<file path="src/rtl/fifo_pkg.sv">
// Shared constants and helpers for the sync_fifo_flex family.
package fifo_pkg;

  localparam int unsigned DEF_DATA_W = 16;
  localparam int unsigned DEF_DEPTH  = 16;

  // Which requests were accepted on a given edge: {read, write}.
  typedef enum logic [1:0] {
    OP_IDLE = 2'b00,
    OP_PUSH = 2'b01,
    OP_POP  = 2'b10,
    OP_BOTH = 2'b11
  } fifo_op_e;

  function automatic int unsigned addr_w(input int unsigned depth);
    return $clog2(depth);
  endfunction

endpackage

</file>
<file path="src/rtl/sync_fifo_mem.sv">
// 1W/1R storage for sync_fifo_flex; registered read by default, async read when
// SYNC_FIFO_FWFT_EN is defined.
module sync_fifo_mem
  import fifo_pkg::*;
#(
  parameter int unsigned DATA_W = DEF_DATA_W,
  parameter int unsigned DEPTH  = DEF_DEPTH,
  parameter int unsigned ADDR_W = addr_w(DEPTH)
) (
  input  logic              clk,
  input  logic              rst_n,
  input  logic              we,
  input  logic [ADDR_W-1:0] waddr,
  input  logic [DATA_W-1:0] wdata,
  input  logic              re,
  input  logic [ADDR_W-1:0] raddr,
  output logic [DATA_W-1:0] rdata
);

  logic [DATA_W-1:0] mem [DEPTH];

  always_ff @(posedge clk) begin
    if (we) begin
      mem[waddr] <= wdata;
    end
  end

`ifdef SYNC_FIFO_FWFT_EN
  logic unused_ok;
  assign unused_ok = ^{re, rst_n};
  assign rdata     = mem[raddr];
`else
  logic [DATA_W-1:0] rdata_q;
  logic [DATA_W-1:0] rdata_d;

  always_comb begin
    rdata_d = rdata_q;
    if (re) begin
      rdata_d = mem[raddr];
    end
  end

  always_ff @(posedge clk or negedge rst_n) begin
    if (!rst_n) begin
      rdata_q <= '0;
    end else begin
      rdata_q <= rdata_d;
    end
  end

  assign rdata = rdata_q;
`endif

endmodule

</file>
<file path="src/rtl/sync_fifo_flex.sv">
// Single-clock parametrised FIFO with registered flags, fill level and sticky errors.
// Define SYNC_FIFO_FWFT_EN for first-word-fall-through read behaviour.
module sync_fifo_flex
  import fifo_pkg::*;
#(
  parameter int unsigned DATA_W    = DEF_DATA_W,
  parameter int unsigned DEPTH     = DEF_DEPTH,
  parameter int unsigned AFULL_TH  = DEPTH - 2,
  parameter int unsigned AEMPTY_TH = 2
) (
  input  logic                     clk,
  input  logic                     rst_n,
  input  logic                     wr_en,
  input  logic [DATA_W-1:0]        wr_data,
  input  logic                     rd_en,
  output logic [DATA_W-1:0]        rd_data,
  output logic                     rd_valid,
  output logic                     full,
  output logic                     empty,
  output logic                     almost_full,
  output logic                     almost_empty,
  output logic [$clog2(DEPTH):0]   count,
  output logic                     overflow,
  output logic                     underflow,
  input  logic                     clr_err
);

  localparam int unsigned ADDR_W = addr_w(DEPTH);
  localparam logic [ADDR_W:0] ONE      = {{ADDR_W{1'b0}}, 1'b1};
  localparam logic [ADDR_W:0] AFULL_C  = AFULL_TH[ADDR_W:0];
  localparam logic [ADDR_W:0] AEMPTY_C = AEMPTY_TH[ADDR_W:0];

  logic [ADDR_W:0]   wr_ptr_q, wr_ptr_d;
  logic [ADDR_W:0]   rd_ptr_q, rd_ptr_d;
  logic [ADDR_W:0]   count_q, count_d;
  logic              full_q, full_d;
  logic              empty_q, empty_d;
  logic              afull_q, afull_d;
  logic              aempty_q, aempty_d;
  logic              overflow_q, overflow_d;
  logic              underflow_q, underflow_d;
  logic              wr_acc, rd_acc;
  fifo_op_e          op;
  logic [DATA_W-1:0] mem_rdata;

  always_comb begin
    wr_acc   = wr_en && !full_q;
    rd_acc   = rd_en && !empty_q;
    op       = fifo_op_e'({rd_acc, wr_acc});
    wr_ptr_d = wr_ptr_q;
    rd_ptr_d = rd_ptr_q;
    count_d  = count_q;
    case (op)
      OP_PUSH: begin
        wr_ptr_d = wr_ptr_q + ONE;
        count_d  = count_q + ONE;
      end
      OP_POP: begin
        rd_ptr_d = rd_ptr_q + ONE;
        count_d  = count_q - ONE;
      end
      OP_BOTH: begin
        wr_ptr_d = wr_ptr_q + ONE;
        rd_ptr_d = rd_ptr_q + ONE;
      end
      default: ;
    endcase

    // Flags derive from next-state pointers so they update on the same edge.
    empty_d  = (wr_ptr_d == rd_ptr_d);
    full_d   = (wr_ptr_d[ADDR_W] != rd_ptr_d[ADDR_W]) &&
               (wr_ptr_d[ADDR_W-1:0] == rd_ptr_d[ADDR_W-1:0]);
    afull_d  = (count_d >= AFULL_C);
    aempty_d = (count_d <= AEMPTY_C);

    overflow_d  = overflow_q;
    underflow_d = underflow_q;
    if (clr_err) begin
      overflow_d  = 1'b0;
      underflow_d = 1'b0;
    end
    if (wr_en && full_q) begin
      overflow_d = 1'b1;
    end
    if (rd_en && empty_q) begin
      underflow_d = 1'b1;
    end
  end

  always_ff @(posedge clk or negedge rst_n) begin
    if (!rst_n) begin
      wr_ptr_q    <= '0;
      rd_ptr_q    <= '0;
      count_q     <= '0;
      full_q      <= 1'b0;
      empty_q     <= 1'b1;
      afull_q     <= 1'b0;
      aempty_q    <= 1'b1;
      overflow_q  <= 1'b0;
      underflow_q <= 1'b0;
    end else begin
      wr_ptr_q    <= wr_ptr_d;
      rd_ptr_q    <= rd_ptr_d;
      count_q     <= count_d;
      full_q      <= full_d;
      empty_q     <= empty_d;
      afull_q     <= afull_d;
      aempty_q    <= aempty_d;
      overflow_q  <= overflow_d;
      underflow_q <= underflow_d;
    end
  end

  sync_fifo_mem #(
    .DATA_W (DATA_W),
    .DEPTH  (DEPTH),
    .ADDR_W (ADDR_W)
  ) u_mem (
    .clk   (clk),
    .rst_n (rst_n),
    .we    (wr_acc),
    .waddr (wr_ptr_q[ADDR_W-1:0]),
    .wdata (wr_data),
    .re    (rd_acc),
    .raddr (rd_ptr_q[ADDR_W-1:0]),
    .rdata (mem_rdata)
  );

`ifdef SYNC_FIFO_FWFT_EN
  // Head word is shown straight from the array; masked while empty so the
  // output reads zero out of reset.
  assign rd_data  = empty_q ? '0 : mem_rdata;
  assign rd_valid = !empty_q;
`else
  logic rd_valid_q, rd_valid_d;

  always_comb begin
    rd_valid_d = rd_acc;
  end

  always_ff @(posedge clk or negedge rst_n) begin
    if (!rst_n) begin
      rd_valid_q <= 1'b0;
    end else begin
      rd_valid_q <= rd_valid_d;
    end
  end

  assign rd_data  = mem_rdata;
  assign rd_valid = rd_valid_q;
`endif

  assign full         = full_q;
  assign empty        = empty_q;
  assign almost_full  = afull_q;
  assign almost_empty = aempty_q;
  assign count        = count_q;
  assign overflow     = overflow_q;
  assign underflow    = underflow_q;

endmodule
</file>
<file path="config.mk">
export PLATFORM = asap7
export DESIGN_NAME = sync_fifo_flex
export DESIGN_NICKNAME = d
export VERILOG_FILES = /design/src/rtl/fifo_pkg.sv /design/src/rtl/sync_fifo_mem.sv /design/src/rtl/sync_fifo_flex.sv
export SDC_FILE = /design/constraint.sdc
export NUM_CORES = 1
export LEC_CHECK = 0
export BUFFER_PORTS_ARGS = -buffer_cell BUFx2_ASAP7_75t_R
export CORE_ASPECT_RATIO = 2
export CORE_MARGIN = 1.5
export CORE_UTILIZATION = 55
export CORNER = BC
export DETAILED_ROUTE_END_ITERATION = 6
export HOLD_SLACK_MARGIN = 6.0
export PLACE_DENSITY_LB_ADDON = 0.1
export SYNTH_ARGS = -nofsm -noshare
export SYNTH_HDL_FRONTEND = slang
export SYNTH_SLANG_ARGS = --single-unit
</file>
<file path="constraint.sdc">
# times in ps, capacitances in fF
create_clock -name clk -period 220 [get_ports clk]
set_input_delay 11 -clock clk [delete_from_list [all_inputs] [get_ports clk]]
set_output_delay 11 -clock clk [all_outputs]
set_load 2 [all_outputs]
</file>
* Word-level counts from Yosys, hierarchy flattened
Memories as Yosys holds them, arrays and structs flattened. A register that Yosys moved wholly into a read port is not among the register bits.
Cells that the tools add are included.
W data, S select, Z words.
** Operators by class
- $add $sub $neg :: 4
- $lt $le $gt $ge :: 2
- Equal/unequal tests :: 6
- Multiplexer cells :: 8
- Reduce and logical (&&, ||, !) cells :: 12
** Operator list (number)
- $add A5 B1 Y5 const B :: 3
- $mux W5 :: 2
- $pmux W5 S2 :: 1
- $eq A5 B5 Y1 :: 1
- $ge A5 B4 Y1 const B :: 1
- $le A5 B2 Y1 const B :: 1
- $logic_and A1 B1 Y1 :: 5
- $mux W1 :: 5
- $sub A5 B1 Y5 const B :: 1
- $eq A2 B2 Y1 const B :: 2
- $eq A4 B4 Y1 :: 1
- $reduce_bool A2 Y1 :: 2
- $reduce_or A2 Y1 :: 2
- $logic_not A1 Y1 :: 3
- $eq A2 B1 Y1 const B :: 1
- $ne A1 B1 Y1 :: 1
** Word-level totals
- Bits in registers :: 22
- Memory bits (writable) :: 256
- Input bits :: 21
- Output and inout port bits :: 28
- Word-level logic and storage cells :: 43
- Memories :: 1
** Memory list
- u_mem.mem :: depth 16, bits a word 16, rd ports 1, clocked after memory_dff 1, wr ports 1, RTL line sync_fifo_mem.sv:20 : logic [DATA_W-1:0] mem [DEPTH];

* Logic depth before layout (Yosys ltp)
Gate-level depths: netlist of the first run.
- Depth in word-level cells :: 7
- Gate-level depth with buffers :: 10
- Depth with buffers taken out :: 10

* Modules after synthesis
Synthesis of the first run repeated with hierarchy kept, for this count alone.
** Unflattened totals
- Cell total of the unflattened synthesis :: 1481
- Area total of the unflattened synthesis :: 196.801 µm²
** By module, submodules not included
- sync_fifo_mem :: times used 1, cells each 1361, area each 178.080 µm², sequential area each 80.715 µm²
- sync_fifo_flex :: times used 1, cells each 120, area each 18.721 µm², sequential area each 8.340 µm²

* Worst setup path after synthesis of the first run
OpenSTA, ideal clock, no wires.
- Kind :: reg2reg
- From :: reg empty_q (netlist: empty)
- To :: reg afull_q (netlist: almost_full)
- Library setup time :: 14.7 ps
- Data arrival time :: 219.3 ps
- Required time :: 205.3 ps
- Path slack :: -14.0 ps
- Cell stages (with the launch flop) :: 10
- Path buffers :: 0
- Period minus slack after synthesis :: 234.0 ps
- Path through :: DFFASRHQNx1 > NAND2x2 > INVx2 > AND2x4 > FAx1 > AND3x1 > AO32x1 > XNOR2x2 > INVx1 > AO31x2
** On the way
- Cells in the longest elaborated chain, start to end :: 5
- Elaborated cells between the ends (all ways) :: 6
- Those cells by class :: order compare (1); eq/ne (2); mux (1); reduce/logical (2)
** RTL lines
- from (decl) :: RTL line sync_fifo_flex.sv:37 : logic empty_q, empty_d;
- from (signal assigned) :: RTL line sync_fifo_flex.sv:106 : empty_q <= empty_d;
- $logic_not A1 Y1 * :: RTL line sync_fifo_flex.sv:48 : rd_acc = rd_en && !empty_q;
- $logic_and A1 B1 Y1 * :: RTL line sync_fifo_flex.sv:48
- $eq A2 B2 Y1 or $eq A2 B1 Y1 (tied branches) :: RTL line sync_fifo_flex.sv:53 : case (op)
- $pmux W5 S2 * :: RTL line sync_fifo_flex.sv:53
- named net count_d[4] :: RTL line sync_fifo_flex.sv:35 : logic [ADDR_W:0] count_q, count_d;
- $ge A5 B4 Y1 * :: RTL line sync_fifo_flex.sv:73 : afull_d = (count_d >= AFULL_C);
- named net afull_d :: RTL line sync_fifo_flex.sv:38 : logic afull_q, afull_d;
- to (signal assigned) :: RTL line sync_fifo_flex.sv:107 : afull_q <= afull_d;
- to (decl) :: RTL line sync_fifo_flex.sv:38
Mark *: on every way through the listed nets, which the timed path passes. The rest lies on a longest branch.
A chain may end at the register's enable or synchronous reset.

==> flow_summary.json, run 1 <==
{
  "maxCapViolCount": 0,
  "yosysTopAreaCell": "DFFHQNx1",
  "post-route-util_pct": 62.1,
  "final_cell_mix": "DFFHQNx1 (256), AO21x1 (223), NAND2x1 (189), INVx1 (166), OA211x2 (145)",
  "worstReg2RegEnd": "u_mem.rdata[15]",
  "maxSlewViolCount": 0,
  "numCtsBuffers": 15,
  "wl_per_cell_um": 2.49,
  "yosys_warnings": 1,
  "slowest_stage": "DFFASRHQNx1",
  "min_path_type": "in2async",
  "power.density_nw_per_um2": 51400,
  "start_util_pct": 55.5,
  "max_freq_mhz": 4480,
  "num_rows": 99,
  "nFillCells": 1906,
  "overflow": 0,
  "syn_area_um2": 199,
  "wl_m2_um": 1580,
  "final.setup.worst_slack_ps": -3.39,
  "seqPwrFrac_pct": 39.3,
  "setup.worst_path.start_class": "flop",
  "layout_commonest_cell": "DFFHQNx1",
  "grt_pass1_vias": 12600,
  "cts.root.buffer_cell": "BUFx8",
  "synth_compound_area_share_pct": 25.1,
  "tightest_slew_ps": 106,
  "clkLatencyLatePin_ps": 67,
  "synth-seq-cells": 294,
  "drive_gt1_share_pct": 33.2,
  "wl_m4_um": 328,
  "diodes": 0,
  "clockPowerShare_pct": 12.0,
  "outcome": "finished with violations",
  "worstPathRequired_ps": 276,
  "crit_type": "reg2reg",
  "comb_power_share_pct": 48.7,
  "failed_checks": "negative setup slack",
  "clock_path_buffers": 3,
  "cp_common_cell": "OA211x2",
  "swShare_pct": 33.8,
  "power.switching_w": 0.00386,
  "fin_nets": 1722,
  "reg2reg_from": "rd_ptr_q[1]",
  "clock_sinks": 294,
  "crit_arrival_ps": 279,
  "end_kind": "flop",
  "finalCritPeriodShare_pct": 102,
  "vdd_drop_max_uv": 12100,
  "finalCriticalPeriod_ps": 223,
  "slew_headroom_pct": 66.7,
  "hpwl_um": 3200,
  "die_h_um": 29.9,
  "yosys.area_share.simple_pct": 19.5,
  "vias_per_cell": 7.37,
  "r2r_slack_ps": -3,
  "coreArea_um2": 358,
  "fp.dieArea_um2": 491,
  "synth.top_cell.area_share_pct": 37.6,
  "synth_area_leaders": "DFFHQNx1 (38%), AO21x1 (9.8%), OA211x2 (8.5%)",
  "cts_tree": "done",
  "grt_pass1_wl_um": 7030,
  "fp.dieW_um": 16.4,
  "reg2reg_depth": 7,
  "antenna_left": 0,
  "hold_viol": 0,
  "htree_levels": 1,
  "p_int_w": 0.00756,
  "wl_um": 4750,
  "setup_viol_count_final": 8,
  "slowest_delay_ps": 55,
  "ys_seq_area_share_pct": 44.8,
  "first_pass_iters": 4,
  "rsz0062_at_grt": "yes",
  "grt_max_degree": 33,
  "p_leak_nw": 132,
  "grt_util_all_layers_pct": 11.4,
  "tns_ps": -12.5,
  "synth_comb_area_leader": "compound AO/OA/AOI/OAI gates",
  "synth_fa_ha_area_share_pct": 0.103,
  "async_flop_share_pct": 12.9,
  "syn_inst": 1536,
  "syn_avg_cell_area_um2": 0.129,
  "ys.flop_type": "DFFHQNx1",
  "wl_m3_um": 2740,
  "drc": 0,
  "io_buffers": 48,
  "place.gp.congestion": 0.577,
  "path_max_fanout": 17,
  "ys_types": 40,
  "design.portCount": 49,
  "via_count": 14000,
  "drt_iter0_markers": 355,
  "crit_chain": "BUFx6f > BUFx4f > NAND2x1 > OA211x2 > OR3x1 > AO21x1 > OA211x2",
  "skew_ps": 8.90,
  "path_clk_slew_ps": 20,
  "area_growth_pct": 11.8,
  "synthXorXnorAreaFrac_pct": 1.47
}
==> state kept, by name (all words and copies together) (netlist names) <==
register,cells
u_mem.mem,256
u_mem.rdata,16
count,5
rd_ptr_q,5
wr_ptr_q,5
almost_empty,1
almost_full,1
empty,1
full,1
overflow,1
rd_valid,1
underflow,1
==> kinds of logic after synthesis <==
family                   count (synthesis)
AO/OA/AOI/OAI                          494
XOR/XNOR                                18
adder cells (fa/ha/maj)                  1
buffers and inverters                  294
flip-flops                             294
other                                    1
AND/OR/NAND/NOR                        434
==> power groups by stage <==
stage | clock network, W | logic [W] | registers (W)
floorplan | 0 | 0.00462 | 0.00451
global route | 0.00142 | 0.00577 | 0.00453
CTS | 0.00137 | 0.00539 | 0.00451
detailed placement | 0 | 0.00526 | 0.00458
finish | 0.00137 | 0.00556 | 0.00449
global placement | 0 | 0.00523 | 0.00458
==> area by class of cell <==
type	instances	area, um^2	share of cell area (%)
Tie cell	38	1.66	0.748
Sequential cell	294	89.1	40.1
Multi-Input combinational cell	947	91.8	41.3
Tap cell	198	5.77	2.60
Timing Repair Buffer	233	20.7	9.31
Clock inverter	1	0.0729	0.0328
Clock buffer	24	5.54	2.49
Inverter	171	7.57	3.41
==> worst max path at each step <==
| stage | start | endpoint | slack [ps] | cells after the start |
|---|---|---|---|---|
| global route | full | almost_full | -5 | 10 |
| floorplan | empty | almost_full | -7 | 9 |
| CTS | full | almost_full | 0.8 | 10 |
| finish | rd_ptr_q[1] | u_mem.rdata[15] | -3 | 7 |
| detailed placement | rd_ptr_q[0] | u_mem.rdata[8] | -5 | 4 |
| global placement | rd_ptr_q[0] | u_mem.rdata[8] | -4 | 4 |
==> per-stage QoR <==
step	setup slack (ps)	total power, W	hold slack (ps)	instance area [um^2]	std cells
3_5_place_dp	-4.76	0.00984	28.5	208	1784
5_1_grt	-4.75	0.0117	6.92	222	1906
2_1_floorplan	-7.08	0.00913	-14.8	200	1573
6_report	-3.39	0.0114	7.53	222	1906
4_1_cts	0.844	0.0113	6.09	220	1890
3_3_place_gp	-4.06	0.00981	28.7	208	1784
==> critical path, delay by kind of cell (launching register included) <==
family	cells	cell delay (ps)
compound gates	3	71
buf+inv	2	45
simple gates	2	29
flops	1	55
==> synthesized netlist by cell type, types with 2 or more instances <==
cell type	number
AND2x2	19
AND2x4	2
AND3x1	46
AO21x1	223
AO22x1	2
AO32x1	2
BUFx12f	3
BUFx2	94
BUFx3	16
BUFx4f	6
BUFx6f	4
DFFASRHQNx1	38
DFFHQNx1	256
INVx1	169
INVx2	2
NAND2x1	189
NOR2x1	122
OA211x2	145
OA21x2	113
OAI21x1	2
OR2x2	2
OR3x1	33
OR5x1	17
XNOR2x2	12
XOR2x2	4
==> what timing repair did <==
action                                 4_1_cts  5_1_grt
hold buffers                                78        1
setup endpoints to repair                   17       21
endpoints found under the hold margin      291        1
gates cloned                                 0        1
gates resized for setup                      1       12
pin swaps                                    0        6
setup buffers                                3       14
==> per-layer routing <==
metal | part of all wire (%) | GRT usage (%)
M6 | 0 | 0
M4 | 6.9 | 1.03
M5 | 1.9 | 1.82
M7 | 0 | 0
M3 | 58 | 27.9
M2 | 33 | 23.2
No activity file was read; power rests on OpenSTA's default activity.
==> run 2: changes to the inputs <==
--- a/config.mk
+++ b/config.mk
@@ -6,10 +6,13 @@
 export NUM_CORES = 1
 export LEC_CHECK = 0
 export BUFFER_PORTS_ARGS = -buffer_cell BUFx2_ASAP7_75t_R
+export CELL_PAD_IN_SITES_DETAIL_PLACEMENT = 0
+export CELL_PAD_IN_SITES_GLOBAL_PLACEMENT = 1
 export CORE_ASPECT_RATIO = 2
 export CORE_MARGIN = 1.5
-export CORE_UTILIZATION = 55
+export CORE_UTILIZATION = 45
 export CORNER = BC
+export CTS_CLUSTER_SIZE = 30
 export DETAILED_ROUTE_END_ITERATION = 6
 export HOLD_SLACK_MARGIN = 6.0
 export PLACE_DENSITY_LB_ADDON = 0.1
==> flow_summary.json, run 2 (synthesis results as in run 1) <==
{
  "outcome": "finished with violations",
  "failed_checks": "negative setup slack",
  "numCtsBuffers": 15,
  "critPathTopFamily": "flip-flops",
  "final-seq-area_um2": 89.1,
  "setup.worst_path.start_class": "flop",
  "clock_sinks": 294,
  "min_path_type": "in2reg",
  "slowest_delay_ps": 51,
  "setup_viol_count_final": 1,
  "cts.root.buffer_cell": "BUFx8",
  "top_usage_layer": "M3",
  "design.portCount": 49,
  "final.setup.worst_slack_ps": -1.21,
  "max_freq_mhz": 4520,
  "maxSlewViolCount": 0,
  "path_max_fanout": 4,
  "crit_type": "reg2reg",
  "vias_per_cell": 7.29,
  "area_growth_pct": 12.3,
  "gr-usage-m3_pct": 24.7,
  "clock_path_buffers": 3,
  "die_h_um": 32.7,
  "worstPathRequired_ps": 271,
  "grt_pass1_wl_um": 7320,
  "tightest_slew_ps": 163,
  "diodes": 0,
  "wl_um": 5010,
  "end_kind": "flop",
  "vdd_drop_max_uv": 16300,
  "nFillCells": 2317,
  "crit_chain": "NAND2x2 > INVx3 > AND2x4 > FAx1 > AND3x1 > AO32x1 > XNOR2x2 > INVx2 > AO31x2",
  "multi_input_area_um2": 92.0,
  "via_count": 13900,
  "maxCapViolCount": 0,
  "slew_headroom_pct": 49.1,
  "htree_levels": 1,
  "first_pass_iters": 4,
  "fin_area_um2": 223,
  "grt_pass1_vias": 12400,
  "slowest_stage": "DFFASRHQNx1",
  "critPathBufInv": 2,
  "m2_usage_pct": 20.1,
  "finalCriticalPeriod_ps": 221,
  "path_clk_slew_ps": 17,
  "fp.dieArea_um2": 584,
  "clkLatencyLatePin_ps": 66,
  "p_leak_nw": 133,
  "regMostFlops": "u_mem.mem",
  "coreArea_um2": 435,
  "rsz0062_at_grt": "yes",
  "grt_max_degree": 44,
  "final_cell_mix": "DFFHQNx1 (256), AO21x1 (222), NAND2x1 (188), INVx1 (168), OA211x2 (145)",
  "io_buffers": 48,
  "antenna_left": 0,
  "place.gp.congestion": 0.552,
  "hpwl_um": 3360,
  "drive_gt1_share_pct": 32.8,
  "skew_ps": 8.08,
  "drc": 0,
  "finalCritPeriodShare_pct": 101,
  "wl_per_cell_um": 2.62,
  "num_rows": 109,
  "fp.dieW_um": 17.9,
  "overflow": 0,
  "drt_iter0_markers": 301,
  "hold_viol": 0,
  "grt_util_all_layers_pct": 10.0,
  "wl_m3_um": 2890,
  "m4_usage_pct": 1.26,
  "wl_m2_um": 1790,
  "layout_commonest_cell": "DFFHQNx1",
  "largest_register_ffs": 256,
  "post-route-util_pct": 51.2,
  "fin_nets": 1710,
  "tns_ps": -1.21,
  "dpl_cell_area_um2": 209,
  "wl_m4_um": 262,
  "crit_arrival_ps": 272,
  "cts_tree": "done",
  "power.density_nw_per_um2": 51600,
  "start_util_pct": 45.6
}
[run 2: worst paths after layout]
check	startpoint	to	slack (ps)	cells past startpoint
worst max-delay path	empty	almost_full	-1	9
worst min-delay path	wr_data[8]	u_mem.mem[11][8]	8	4
worst max register to register	empty	almost_full	-1	9
worst min register to register	u_mem.mem[3][8]	u_mem.mem[3][8]	45	2
max in group asynchronous	rst_n	almost_empty	146	5
min in group asynchronous	rst_n	overflow	12	5
[run 2: worst min-delay path, stage by stage]
cell    delay, ps
BUFx2          10
BUFx2          13
BUFx2          22
AO21x1         23
[run 2: metrics by stage]
step	cells	total power, W	hold slack (ps)	worst slack [ps]
final	1914	0.0115	8.21	-1.21
after global routing	1914	0.0119	6.85	-7.89
after CTS	1900	0.0114	6.45	-1.52
after detailed placement	1796	0.00990	28.7	2.57
after global placement	1796	0.00988	29.0	2.01
after floorplan	1573	0.00913	-14.8	-7.08
[run 2: cell type report]
type,count,area share [%]
multi-input cells,947,41.2
clock inverters,1,0.0392
flip-flops and latches,294,39.9
inverters,171,3.38
clock buffers,24,2.57
repair buffers,221,9.26
well taps,218,2.85
tie cells,38,0.745
[run 2: power breakdown]
group / total (W) / switching, W / internal (W) / leakage [nW]
Combinational: 0.00560 / 0.00256 / 0.00304 / 84.8
Sequential: 0.00450 / 0.000637 / 0.00386 / 42.8
Clock: 0.00142 / 0.000701 / 0.000715 / 5.60
Total: 0.0115 / 0.00390 / 0.00762 / 133
[run 2: layer usage]
layer  vias to the layer above  share of wire, %
M7                           -                 0
M6                           0                 0
M5                           0               1.4
M4                          50               5.2
M3                         549                58
M2                        7980                36
M1                        5369                 -
[run 2: what timing repair did]
| item | 4_1_cts | 5_1_grt |
|---|---|---|
| endpoints found under the setup margin | 3 | 20 |
| hold endpoints to repair | 302 | 0 |
| pin swaps | 2 | 8 |
| setup buffers | 1 | 12 |
| hold buffers | 78 | 0 |
| cloned | 0 | 2 |
| resized for setup | 1 | 18 |
